==> src/rtl/param_fifo_if.sv <==
// FIFO access bundle: write/read requests, data and status flags.
// Handshake: wr_fifo/rd_fifo are requests sampled at the rising edge; a request
// is taken only when the FIFO can serve it, otherwise overflow/underflow pulses next cycle.
interface param_fifo_if #(
    parameter int fbits = 8,
    parameter int abits = 4
);
    logic             wr_fifo;
    logic             rd_fifo;
    logic [fbits-1:0] data_in;
    logic [fbits-1:0] data_out;
    logic             full;
    logic             empty;
    logic             afull;
    logic             aempty;
    logic [abits:0]   count;
    logic             overflow;
    logic             underflow;

    modport master (
        output wr_fifo, rd_fifo, data_in,
        input  data_out, full, empty, afull, aempty, count, overflow, underflow
    );

    modport slave (
        input  wr_fifo, rd_fifo, data_in,
        output data_out, full, empty, afull, aempty, count, overflow, underflow
    );
endinterface

==> src/rtl/param_fifo.sv <==
// Synchronous FIFO with registered read data, registered level flags and
// one-cycle overflow/underflow pulses for rejected requests.
module param_fifo #(
    parameter int fbits      = 8,
    parameter int abits      = 4,
    parameter int afull_lvl  = 2**abits - 2,
    parameter int aempty_lvl = 2
) (
    input logic        clk,
    input logic        clr_fifo,
    param_fifo_if.slave bus
);
    localparam int             depth      = 2**abits;
    localparam logic [abits:0] full_cnt   = (abits+1)'(depth);
    localparam logic [abits:0] afull_cnt  = (abits+1)'(afull_lvl);
    localparam logic [abits:0] aempty_cnt = (abits+1)'(aempty_lvl);

    logic [fbits-1:0] mem [depth];
    logic [abits-1:0] wptr;
    logic [abits-1:0] rptr;
    logic [abits:0]   count_q;
    logic [abits:0]   count_nxt;
    logic [fbits-1:0] data_q;
    logic             full_q;
    logic             empty_q;
    logic             afull_q;
    logic             aempty_q;
    logic             overflow_q;
    logic             underflow_q;
    logic             rd_ok;
    logic             wr_ok;

    // A read frees a slot on the same edge, so a full FIFO can still take a write.
    assign rd_ok = bus.rd_fifo && !empty_q;
    assign wr_ok = bus.wr_fifo && (!full_q || rd_ok);

    always_comb begin
        count_nxt = count_q;
        if (wr_ok && !rd_ok)
            count_nxt = count_q + 1'b1;
        else if (rd_ok && !wr_ok)
            count_nxt = count_q - 1'b1;
    end

    always_ff @(posedge clk) begin
        if (!clr_fifo && wr_ok)
            mem[wptr] <= bus.data_in;
    end

    always_ff @(posedge clk) begin
        if (clr_fifo) begin
            wptr        <= '0;
            rptr        <= '0;
            count_q     <= '0;
            data_q      <= '0;
            full_q      <= 1'b0;
            empty_q     <= 1'b1;
            afull_q     <= 1'b0;
            aempty_q    <= 1'b1;
            overflow_q  <= 1'b0;
            underflow_q <= 1'b0;
        end else begin
            if (wr_ok)
                wptr <= wptr + 1'b1;
            if (rd_ok) begin
                data_q <= mem[rptr];
                rptr   <= rptr + 1'b1;
            end
            count_q     <= count_nxt;
            full_q      <= (count_nxt == full_cnt);
            empty_q     <= (count_nxt == '0);
            afull_q     <= (count_nxt >= afull_cnt);
            aempty_q    <= (count_nxt <= aempty_cnt);
            overflow_q  <= bus.wr_fifo && !wr_ok;
            underflow_q <= bus.rd_fifo && !rd_ok;
        end
    end

    assign bus.data_out  = data_q;
    assign bus.count     = count_q;
    assign bus.full      = full_q;
    assign bus.empty     = empty_q;
    assign bus.afull     = afull_q;
    assign bus.aempty    = aempty_q;
    assign bus.overflow  = overflow_q;
    assign bus.underflow = underflow_q;
endmodule

==> src/flat_wrapper.sv <==
// flat-port wrapper written by rule: the top's interface ports become plain ports
module param_fifo_flat 
#(
    parameter int fbits      = 8,
    parameter int abits      = 4,
    parameter int afull_lvl  = 2**abits - 2,
    parameter int aempty_lvl = 2
)
  (clk, clr_fifo, bus_wr_fifo, bus_rd_fifo, bus_data_in, bus_data_out, bus_full, bus_empty, bus_afull, bus_aempty, bus_count, bus_overflow, bus_underflow);
  param_fifo_if #(.fbits(fbits), .abits(abits)) bus_i ();
  input logic clk;
  input logic clr_fifo;
  input wire logic [$bits(bus_i.wr_fifo)-1:0] bus_wr_fifo;
  input wire logic [$bits(bus_i.rd_fifo)-1:0] bus_rd_fifo;
  input wire logic [$bits(bus_i.data_in)-1:0] bus_data_in;
  output wire logic [$bits(bus_i.data_out)-1:0] bus_data_out;
  output wire logic [$bits(bus_i.full)-1:0] bus_full;
  output wire logic [$bits(bus_i.empty)-1:0] bus_empty;
  output wire logic [$bits(bus_i.afull)-1:0] bus_afull;
  output wire logic [$bits(bus_i.aempty)-1:0] bus_aempty;
  output wire logic [$bits(bus_i.count)-1:0] bus_count;
  output wire logic [$bits(bus_i.overflow)-1:0] bus_overflow;
  output wire logic [$bits(bus_i.underflow)-1:0] bus_underflow;
  assign bus_i.wr_fifo = bus_wr_fifo;
  assign bus_i.rd_fifo = bus_rd_fifo;
  assign bus_i.data_in = bus_data_in;
  assign bus_data_out = bus_i.data_out;
  assign bus_full = bus_i.full;
  assign bus_empty = bus_i.empty;
  assign bus_afull = bus_i.afull;
  assign bus_aempty = bus_i.aempty;
  assign bus_count = bus_i.count;
  assign bus_overflow = bus_i.overflow;
  assign bus_underflow = bus_i.underflow;
  param_fifo #(.fbits(fbits), .abits(abits), .afull_lvl(afull_lvl), .aempty_lvl(aempty_lvl)) u_core (.clk(clk), .clr_fifo(clr_fifo), .bus(bus_i));
endmodule
==> config.mk <==
export PLATFORM = ihp-sg13g2
export DESIGN_NAME = param_fifo_flat
export DESIGN_NICKNAME = d
export VERILOG_FILES = /design/src/rtl/param_fifo_if.sv /design/src/rtl/param_fifo.sv /design/src/flat_wrapper.sv
export SDC_FILE = /design/constraint.sdc
export NUM_CORES = 1
export LEC_CHECK = 0
export BUFFER_PORTS_ARGS = -buffer_cell sg13g2_buf_1
export CAP_MARGIN = 20
export CORE_ASPECT_RATIO = 1.2
export CORE_UTILIZATION = 55
export DETAILED_ROUTE_END_ITERATION = 8
export GPL_TIMING_DRIVEN = 0
export PLACE_DENSITY = 0.78
export SYNTH_ARGS = -nofsm -noshare
export SYNTH_HDL_FRONTEND = slang
export SYNTH_SLANG_ARGS = --single-unit
==> constraint.sdc <==
create_clock -name clk -period 1.25 [get_ports clk]
set_input_delay 0.0625 -clock clk [delete_from_list [all_inputs] [get_ports clk]]
set_output_delay 0.0625 -clock clk [all_outputs]
set_load 0.03 [all_outputs]
==> ihp-sg13g2_excerpts/config.mk <==
# Some lines of ihp-sg13g2/config.mk
# The design's config.mk overrides what is set with ?=.
export DONT_USE_CELLS += \
sg13g2_lgcp_1 \
sg13g2_sighold \
sg13g2_slgcp_1 \
sg13g2_dfrbp_2
export IO_PLACER_V ?= Metal2
export IO_PLACER_H ?= Metal3
export CORE_MARGIN ?= 17.5
export PLACE_DENSITY ?= 0.65
export MIN_ROUTING_LAYER    ?= Metal2
export MAX_ROUTING_LAYER    ?= Metal5
==> ihp-sg13g2_excerpts/tech.lef <==
# Some lines of ihp-sg13g2/lef/sg13g2_tech.lef
LAYER Metal1
  TYPE ROUTING ;
  DIRECTION HORIZONTAL ;
  PITCH 0.42 ;
  WIDTH 0.16 ;
END Metal1
LAYER Metal2
  TYPE ROUTING ;
  DIRECTION VERTICAL ;
  PITCH 0.48 ;
  WIDTH 0.20 ;
END Metal2
LAYER Metal3
  TYPE ROUTING ;
  DIRECTION HORIZONTAL ;
  PITCH 0.42 ;
  WIDTH 0.20 ;
END Metal3
LAYER Metal4
  TYPE ROUTING ;
  DIRECTION VERTICAL ;
  PITCH 0.48 ;
  WIDTH 0.20 ;
END Metal4
LAYER Metal5
  TYPE ROUTING ;
  DIRECTION HORIZONTAL ;
  PITCH 0.42 ;
  WIDTH 0.20 ;
END Metal5
# Some lines of ihp-sg13g2/lef/sg13g2_stdcell.lef
SITE CoreSite
  CLASS CORE ;
  SIZE 0.48 BY 3.78 ;
END CoreSite
==> ihp-sg13g2_excerpts/setRC.tcl <==
# Some lines of ihp-sg13g2/setRC.tcl
# Resistance in kohm and capacitance in pF, per um of wire. Final timing uses extracted values instead.
set_layer_rc -layer Metal2 -resistance 2.53519E-03 -capacitance 1.69121E-04
set_layer_rc -layer Metal3 -resistance 1.54329E-03 -capacitance 1.82832E-04
set_layer_rc -layer Metal4 -resistance 6.31424E-04 -capacitance 1.66454E-04
set_layer_rc -layer Metal5 -resistance 6.84051E-04 -capacitance 8.57431E-05
set_wire_rc -signal -resistance 2.07259E-03 -capacitance 1.73072E-04
set_wire_rc -clock -resistance 2.48603E-03 -capacitance 1.44812E-04
==> ihp-sg13g2_excerpts/cells.lib <==
/* Excerpt of the cell library that the flow read, with its values unchanged. Cells: for some kinds
   of gate, the type with the most instances after synthesis. Some cells of the worst setup path
   after synthesis are included. Delay tables are given for some arcs of that path, cut to the rows
   and columns near its slews and loads. Where several tables fit an arc's edges, the slowest sets
   its delay; tables that set no delay on this path are left out. Other cells, attributes and tables
   are omitted. */
/* ihp-sg13g2/lib/sg13g2_stdcell_typ_1p20V_25C.lib */
library (sg13g2_stdcell_typ_1p20V_25C) {
  delay_model : table_lookup;
  capacitive_load_unit (1,pf);
  leakage_power_unit : "1pW";
  time_unit : "1ns";
  voltage_unit : "1V";
  nom_temperature : 25;
  nom_voltage : 1.2;
  operating_conditions (sg13g2_stdcell_typ_1p20V_25C) {
    process : 1;
    temperature : 25;
    voltage : 1.2;
  }
  lu_table_template (TIMING_DELAY_7x7ds1) {
    variable_1 : input_net_transition;
    variable_2 : total_output_net_capacitance;
  }
  cell (sg13g2_a21oi_2) {
    area : 14.5152;
    pin (Y) {
      direction : "output";
      function : "!((A1*A2)+B1)";
      timing () {
        related_pin : "A2";
        timing_sense : negative_unate;
        timing_type : combinational;
        cell_rise (TIMING_DELAY_7x7ds1) {
          index_1 ("0.0186, 0.0966, 0.174");
          index_2 ("0.001, 0.0468");
          values ( \
            "0.0509954, 0.185723", \
            "0.0785486, 0.218856", \
            "0.0945351, 0.246691" \
          );
        }
      }
    }
    pin (A1) {
      direction : "input";
      capacitance : 0.00581304;
      rise_capacitance : 0.00575811;
      fall_capacitance : 0.00586796;
    }
    pin (A2) {
      direction : "input";
      capacitance : 0.00608028;
      rise_capacitance : 0.00617136;
      fall_capacitance : 0.0059892;
    }
    pin (B1) {
      direction : "input";
      capacitance : 0.00564011;
      rise_capacitance : 0.00578165;
      fall_capacitance : 0.00549856;
    }
  }
  cell (sg13g2_buf_1) {
    area : 7.2576;
    cell_leakage_power : 110.317;
    pin (X) {
      direction : "output";
      function : "A";
    }
    pin (A) {
      direction : "input";
      capacitance : 0.00226339;
      rise_capacitance : 0.00229273;
      fall_capacitance : 0.00223405;
    }
  }
  cell (sg13g2_buf_8) {
    area : 23.5872;
    pin (X) {
      direction : "output";
      function : "A";
      timing () {
        related_pin : "A";
        timing_sense : positive_unate;
        timing_type : combinational;
        cell_rise (TIMING_DELAY_7x7ds1) {
          index_1 ("0.0186, 0.0966, 0.174");
          index_2 ("0.001, 0.1872");
          values ( \
            "0.0558704, 0.128711", \
            "0.0936785, 0.167695", \
            "0.118276, 0.194256" \
          );
        }
      }
    }
    pin (A) {
      direction : "input";
      capacitance : 0.00856578;
      rise_capacitance : 0.00870885;
      fall_capacitance : 0.00842272;
    }
  }
  cell (sg13g2_dfrbpq_1) {
    area : 48.9888;
    cell_leakage_power : 510.516;
    pin (Q) {
      direction : "output";
      function : "IQ";
    }
    pin (CLK) {
      direction : "input";
      capacitance : 0.00276968;
      rise_capacitance : 0.00296935;
      fall_capacitance : 0.00253673;
    }
    pin (D) {
      direction : "input";
      capacitance : 0.00141962;
      rise_capacitance : 0.00140953;
      fall_capacitance : 0.00142972;
    }
    pin (RESET_B) {
      direction : "input";
      capacitance : 0.00508666;
      rise_capacitance : 0.00509659;
      fall_capacitance : 0.00507838;
    }
    ff (IQ,IQN) {
      clear : "RESET_B'";
      clocked_on : "CLK";
      next_state : "D";
    }
  }
  cell (sg13g2_mux2_1) {
    area : 18.144;
    cell_leakage_power : 246.339;
    pin (X) {
      direction : "output";
      function : "(!S*A0)+(S*A1)";
      timing () {
        related_pin : "S";
        timing_sense : negative_unate;
        timing_type : combinational;
        when : "(A0 * !A1)";
        cell_fall (TIMING_DELAY_7x7ds1) {
          index_1 ("0.0186, 0.0966");
          index_2 ("0.001, 0.0234");
          values ( \
            "0.138607, 0.204684", \
            "0.171992, 0.237997" \
          );
        }
      }
    }
    pin (A0) {
      direction : "input";
      capacitance : 0.00278055;
      rise_capacitance : 0.00282301;
      fall_capacitance : 0.00273808;
    }
    pin (A1) {
      direction : "input";
      capacitance : 0.00288461;
      rise_capacitance : 0.0029269;
      fall_capacitance : 0.00284232;
    }
    pin (S) {
      direction : "input";
      capacitance : 0.00505031;
      rise_capacitance : 0.00509659;
      fall_capacitance : 0.00500403;
    }
  }
  cell (sg13g2_nand4_1) {
    area : 10.8864;
    pin (Y) {
      direction : "output";
      function : "!(A*B*C*D)";
      timing () {
        related_pin : "D";
        timing_sense : negative_unate;
        timing_type : combinational;
        cell_fall (TIMING_DELAY_7x7ds1) {
          index_1 ("0.0966, 0.174");
          index_2 ("0.001, 0.0234, 0.039");
          values ( \
            "0.108794, 0.289985, 0.412895", \
            "0.1265, 0.313436, 0.436884" \
          );
        }
      }
    }
    pin (A) {
      direction : "input";
      capacitance : 0.00287103;
      rise_capacitance : 0.00290247;
      fall_capacitance : 0.00283958;
    }
    pin (B) {
      direction : "input";
      capacitance : 0.00301034;
      rise_capacitance : 0.00310698;
      fall_capacitance : 0.00291369;
    }
    pin (C) {
      direction : "input";
      capacitance : 0.00302907;
      rise_capacitance : 0.00313842;
      fall_capacitance : 0.00291972;
    }
    pin (D) {
      direction : "input";
      capacitance : 0.00299934;
      rise_capacitance : 0.00312127;
      fall_capacitance : 0.00287742;
    }
  }
}
### Use of the excerpt's cells after synthesis

Instances and area:

| library cell | number | area of all instances (µm²) |
|---|---|---|
| dfrbpq_1 | 155 | 7593.3 |
| mux2_1 | 142 | 2576.4 |
| buf_1 | 35 | 254.0 |
| nand4_1 | 8 | 87.1 |
| buf_8 | 2 | 47.2 |
| a21oi_2 | 1 | 14.5 |
| other types (26) | 244 | 2762.7 |
| total | 587 | 13335.2 |

### Worst setup path after synthesis, arc by arc

No wires, ideal clock.

| start of the path | value |
|---|---|
| path type | flip-flop to flip-flop |
| clock arrival at the launching flip-flop | 0.0000 ns |

Arc by arc:

| library cell | arc | edges | input transition (ns) | load (pF) | cell delay (ns) |
|---|---|---|---|---|---|
| dfrbpq_1 | CLK -> Q | rise -> fall | 0.0000 | 0.0437 | 0.2450 |
| nand2b_1 | A_N -> Y | fall -> fall | 0.1390 | 0.0036 | 0.1168 |
| buf_4 | A -> X | fall -> fall | 0.0395 | 0.0262 | 0.0900 |
| a21oi_2 | A2 -> Y | fall -> rise | 0.0353 | 0.0206 | 0.1152 |
| nand4_1 | D -> Y | rise -> fall | 0.1120 | 0.0165 | 0.2384 |
| nor3_2 | C -> Y | fall -> rise | 0.2200 | 0.0087 | 0.1302 |
| buf_8 | A -> X | rise -> rise | 0.1186 | 0.0408 | 0.1166 |
| mux2_1 | S -> X | rise -> fall | 0.0378 | 0.0014 | 0.1481 |

| at the end point | value |
|---|---|
| arrival | 1.2004 ns |
| required time | 1.1277 ns |
| slack | -0.0726 ns |

==> results.cfg <==
[drt]
viasPerCell = 6.24
drc_errors = 0
routed_wl_microns = 28500
initialDrtViolationCount = 332
ant_nets = 0
routedWlPerCell_microns = 32.6
detailroute.via_count = 5456
dr.pass1.iters = 5

[global_routing]
antenna_found_initial = 0
grt_pass1_wl_microns = 42000
grtUsageTotal_pct = 10.5
gr-total-overflow = 0
grt_pass1_vias = 5546
grt_max_degree = 17

[status]
status = complete, but fails checks
violations = fanout limit, setup timing

[setup_path]
critical-path-top-delay-family = simple AND/OR/NAND/NOR gates
r2r_slack_ns = -0.06
path_max_fanout = 8
path_buf_inv = 2
rr_worst_depth = 7
crit_type = flip-flop to flip-flop
r2r-start = u_core.bus.empty$_SDFF_PP1_
critPathRequiredTime_ns = 1.49
slowest_stage = dfrbpq_2
cpPeakStageDelay_ns = 0.19
crit_chain = nand2b_2 -> a21oi_2 -> nand3_1 -> buf_2 -> or4_1 -> buf_8 -> mux2_1
crit_path_start_kind = flip-flop
crit_path_end_kind = flip-flop
r2r-end = u_core.mem[3][0]$_DFFE_PP_
worst-endpoint-arrival_ns = 1.55

[yosys]
synthesis.area_sq_um = 13300
yosysSeqAreaShare_pct = 56.9
yosysWarnings = 1
avgSynthCellArea_sq_um = 22.7
synth.area.top_cells = dfrbpq_1, mux2_1, mux4_1
netlist.area_leader.share_pct = 56.9
ys_types = 32
synth-seq-cells = 155
synth_cells = 587
yosysTopAreaCell = dfrbpq_1

[pwr]
irDropWorstVdd_mv = 9.49
leakage_nw = 544
cellPowerDensity_nw_per_um2 = 832
finalPower_mw = 14.4

[floorplan]
die_h_microns = 206
io_pins = 31
taps = 0
core_area_sq_um = 23600
design.die.area_sq_um = 36400
start_util_pct = 56.6
fp-row-count = 44
die_w_microns = 177

[clock_tree]
root_buffer = buf_8
cts_max_level = 5
clk_latency_ns = 0.37
cts_tree = built
clockBufferDepth = 3
clk_pin_slew_ns = 0.03
cts_buffers = 49
clock_sinks = 155

[timing]
fmax_mhz = 766
period_share_pct = 104
setup_ws_ns = -0.0552
fin_crit_ns = 1.31
hold_viol = 0
max_slew_margin_pct = 76.4
finClkSkew_ns = 0.00820
rsz0062_at_grt = yes
setup_viol = 49
drv_fanout = 1
max_slew.worst_pin.slew_ns = 0.593
slew_violations = 0

[placed_design]
place_area_sq_um = 14800
port_buffers = 22
dp_slack_ns = -0.590
dp_hpwl_microns = 20000
gp_congestion = 0.487

[hold_path]
worstHoldPathType = input pin to flip-flop
holdPathEnd = u_core.mem[2][4]$_DFFE_PP_
holdPathStages = 2
holdCritStartpoint = bus_data_in[4]

[final_layout]
syn2layout_area_growth_pct = 29.4
nNetsFinal = 882
final_area_sq_um = 17300
final_util_pct = 73.3
n_antenna_cell = 0
drive_gt1_share_pct = 15.7

[job]
drv_cap = 0
[cells in the final DEF (no fill, tap or decap), types with 5 or more instances in the layout]
| cell type | n |
|---|---|
| buf_4 | 7 |
| xnor2_1 | 6 |
| nand4_1 | 8 |
| nand3_1 | 25 |
| a21oi_1 | 27 |
| inv_1 | 15 |
| dlygate4sd3_1 | 6 |
| a21oi_2 | 8 |
| mux4_1 | 17 |
| tiehi | 155 |
| buf_2 | 15 |
| o21ai_1 | 6 |
| a22oi_1 | 16 |
| mux2_1 | 142 |
| nand2_1 | 24 |
| buf_16 | 16 |
| buf_1 | 76 |
| buf_8 | 66 |
| nor2b_1 | 28 |
| nor2_2 | 5 |
| dfrbpq_1 | 154 |
| nor2_1 | 13 |
| nor2b_2 | 6 |
| nor3_2 | 7 |
[cell type report]
cell class | count | area [sq um]
tie | 155 | 1120
inverter | 11 | 61.7
buffer | 54 | 735
multi-input combinational | 362 | 5280
clock inverter | 5 | 27.2
sequential | 155 | 7600
clock buffer | 50 | 1510
timing repair buffer | 82 | 924
fill | 911 | 6290
[how the worst max path moves through the flow]
stage	start	to	slack [ns]	depth (start not counted)
3_5_place_dp	u_core.rptr[2]$_SDFFE_PP0P_	u_core.bus.data_out[2]$_SDFFE_PP0P_	-0.59	10
6_report	u_core.bus.empty$_SDFF_PP1_	u_core.mem[3][0]$_DFFE_PP_	-0.06	7
4_1_cts	u_core.bus.empty$_SDFF_PP1_	u_core.mem[3][0]$_DFFE_PP_	-0.07	8
5_1_grt	u_core.bus.empty$_SDFF_PP1_	u_core.mem[3][0]$_DFFE_PP_	-0.10	7
2_1_floorplan	u_core.bus.empty$_SDFF_PP1_	u_core.mem[1][0]$_DFFE_PP_	-0.02	7
3_3_place_gp	u_core.rptr[2]$_SDFFE_PP0P_	u_core.bus.data_out[0]$_SDFFE_PP0P_	-0.18	7
[kinds of logic (layout without fill, tap and decap cells)]
kind of cell | after synthesis | after routing | synth area share (%)
mux | 159 | 159 | 24.2
flops | 155 | 155 | 56.9
simple gates | 137 | 137 | 9.29
buf+inv | 69 | 202 | 4.42
compound gates | 57 | 57 | 4.13
xor+xnor | 9 | 9 | 0.980
other cells | 1 | 155 | 0.0544
[routing by layer]
metal | routed length [microns] | vias up | part of all wire [%] | GRT usage [%]
Metal1 | - | 2641 | - | -
Metal2 | 15500 | 2565 | 54 | 27.8
Metal3 | 11200 | 244 | 39 | 14.7
Metal4 | 1790 | 6 | 6.3 | 0.962
Metal5 | 17 | - | 0.060 | 0
[registers in the layout, summed over array words and instances, names as in the netlist]
signal	count
u_core.bus.underflow	1
u_core.wptr	4
u_core.rptr	4
u_core.bus.full	1
u_core.mem	128
u_core.bus.empty	1
u_core.bus.count	5
u_core.bus.aempty	1
u_core.bus.overflow	1
u_core.bus.data_out	8
u_core.bus.afull	1
[synth_stat cells (all sizes together)]
cell type,count
mux2,142
and2,3
a22oi,16
nand3,25
xnor2,6
a21oi,35
nor2b,34
nand4,8
nand2b,1
tiehi,1
nor4,2
xor2,3
inv,11
and3,2
nor3,10
o21ai,6
mux4,17
or3,3
nor2,18
or2,2
nand3b,1
dfrbpq,155
nand2,25
buf,58
or4,1
and4,2
[report_power, final]
group	switching (mW)	internal (mW)
Combinational	0.680	0.679
Clock	1.70	3.81
Sequential	0.165	7.32
Total	2.54	11.8
[stage by stage]
stage	TNS (ns)	cells	hold slack [ns]
2_1_floorplan	-0.475	741	0.158
3_3_place_gp	-8.98	763	0.264
3_5_place_dp	-24.37	789	0.268
4_1_cts	-1.61	870	0.00182
5_1_grt	-6.29	874	0.00210
6_report	-0.725	874	0.000603
[what timing repair did]
action,CTS,global route
setup buffers,23,8
pin swaps,14,11
hold endpoints to repair,19,0
endpoints found under the setup margin,139,141
hold buffers,6,0
resized for setup,79,35
No activity file was read; power rests on OpenSTA's default activity.
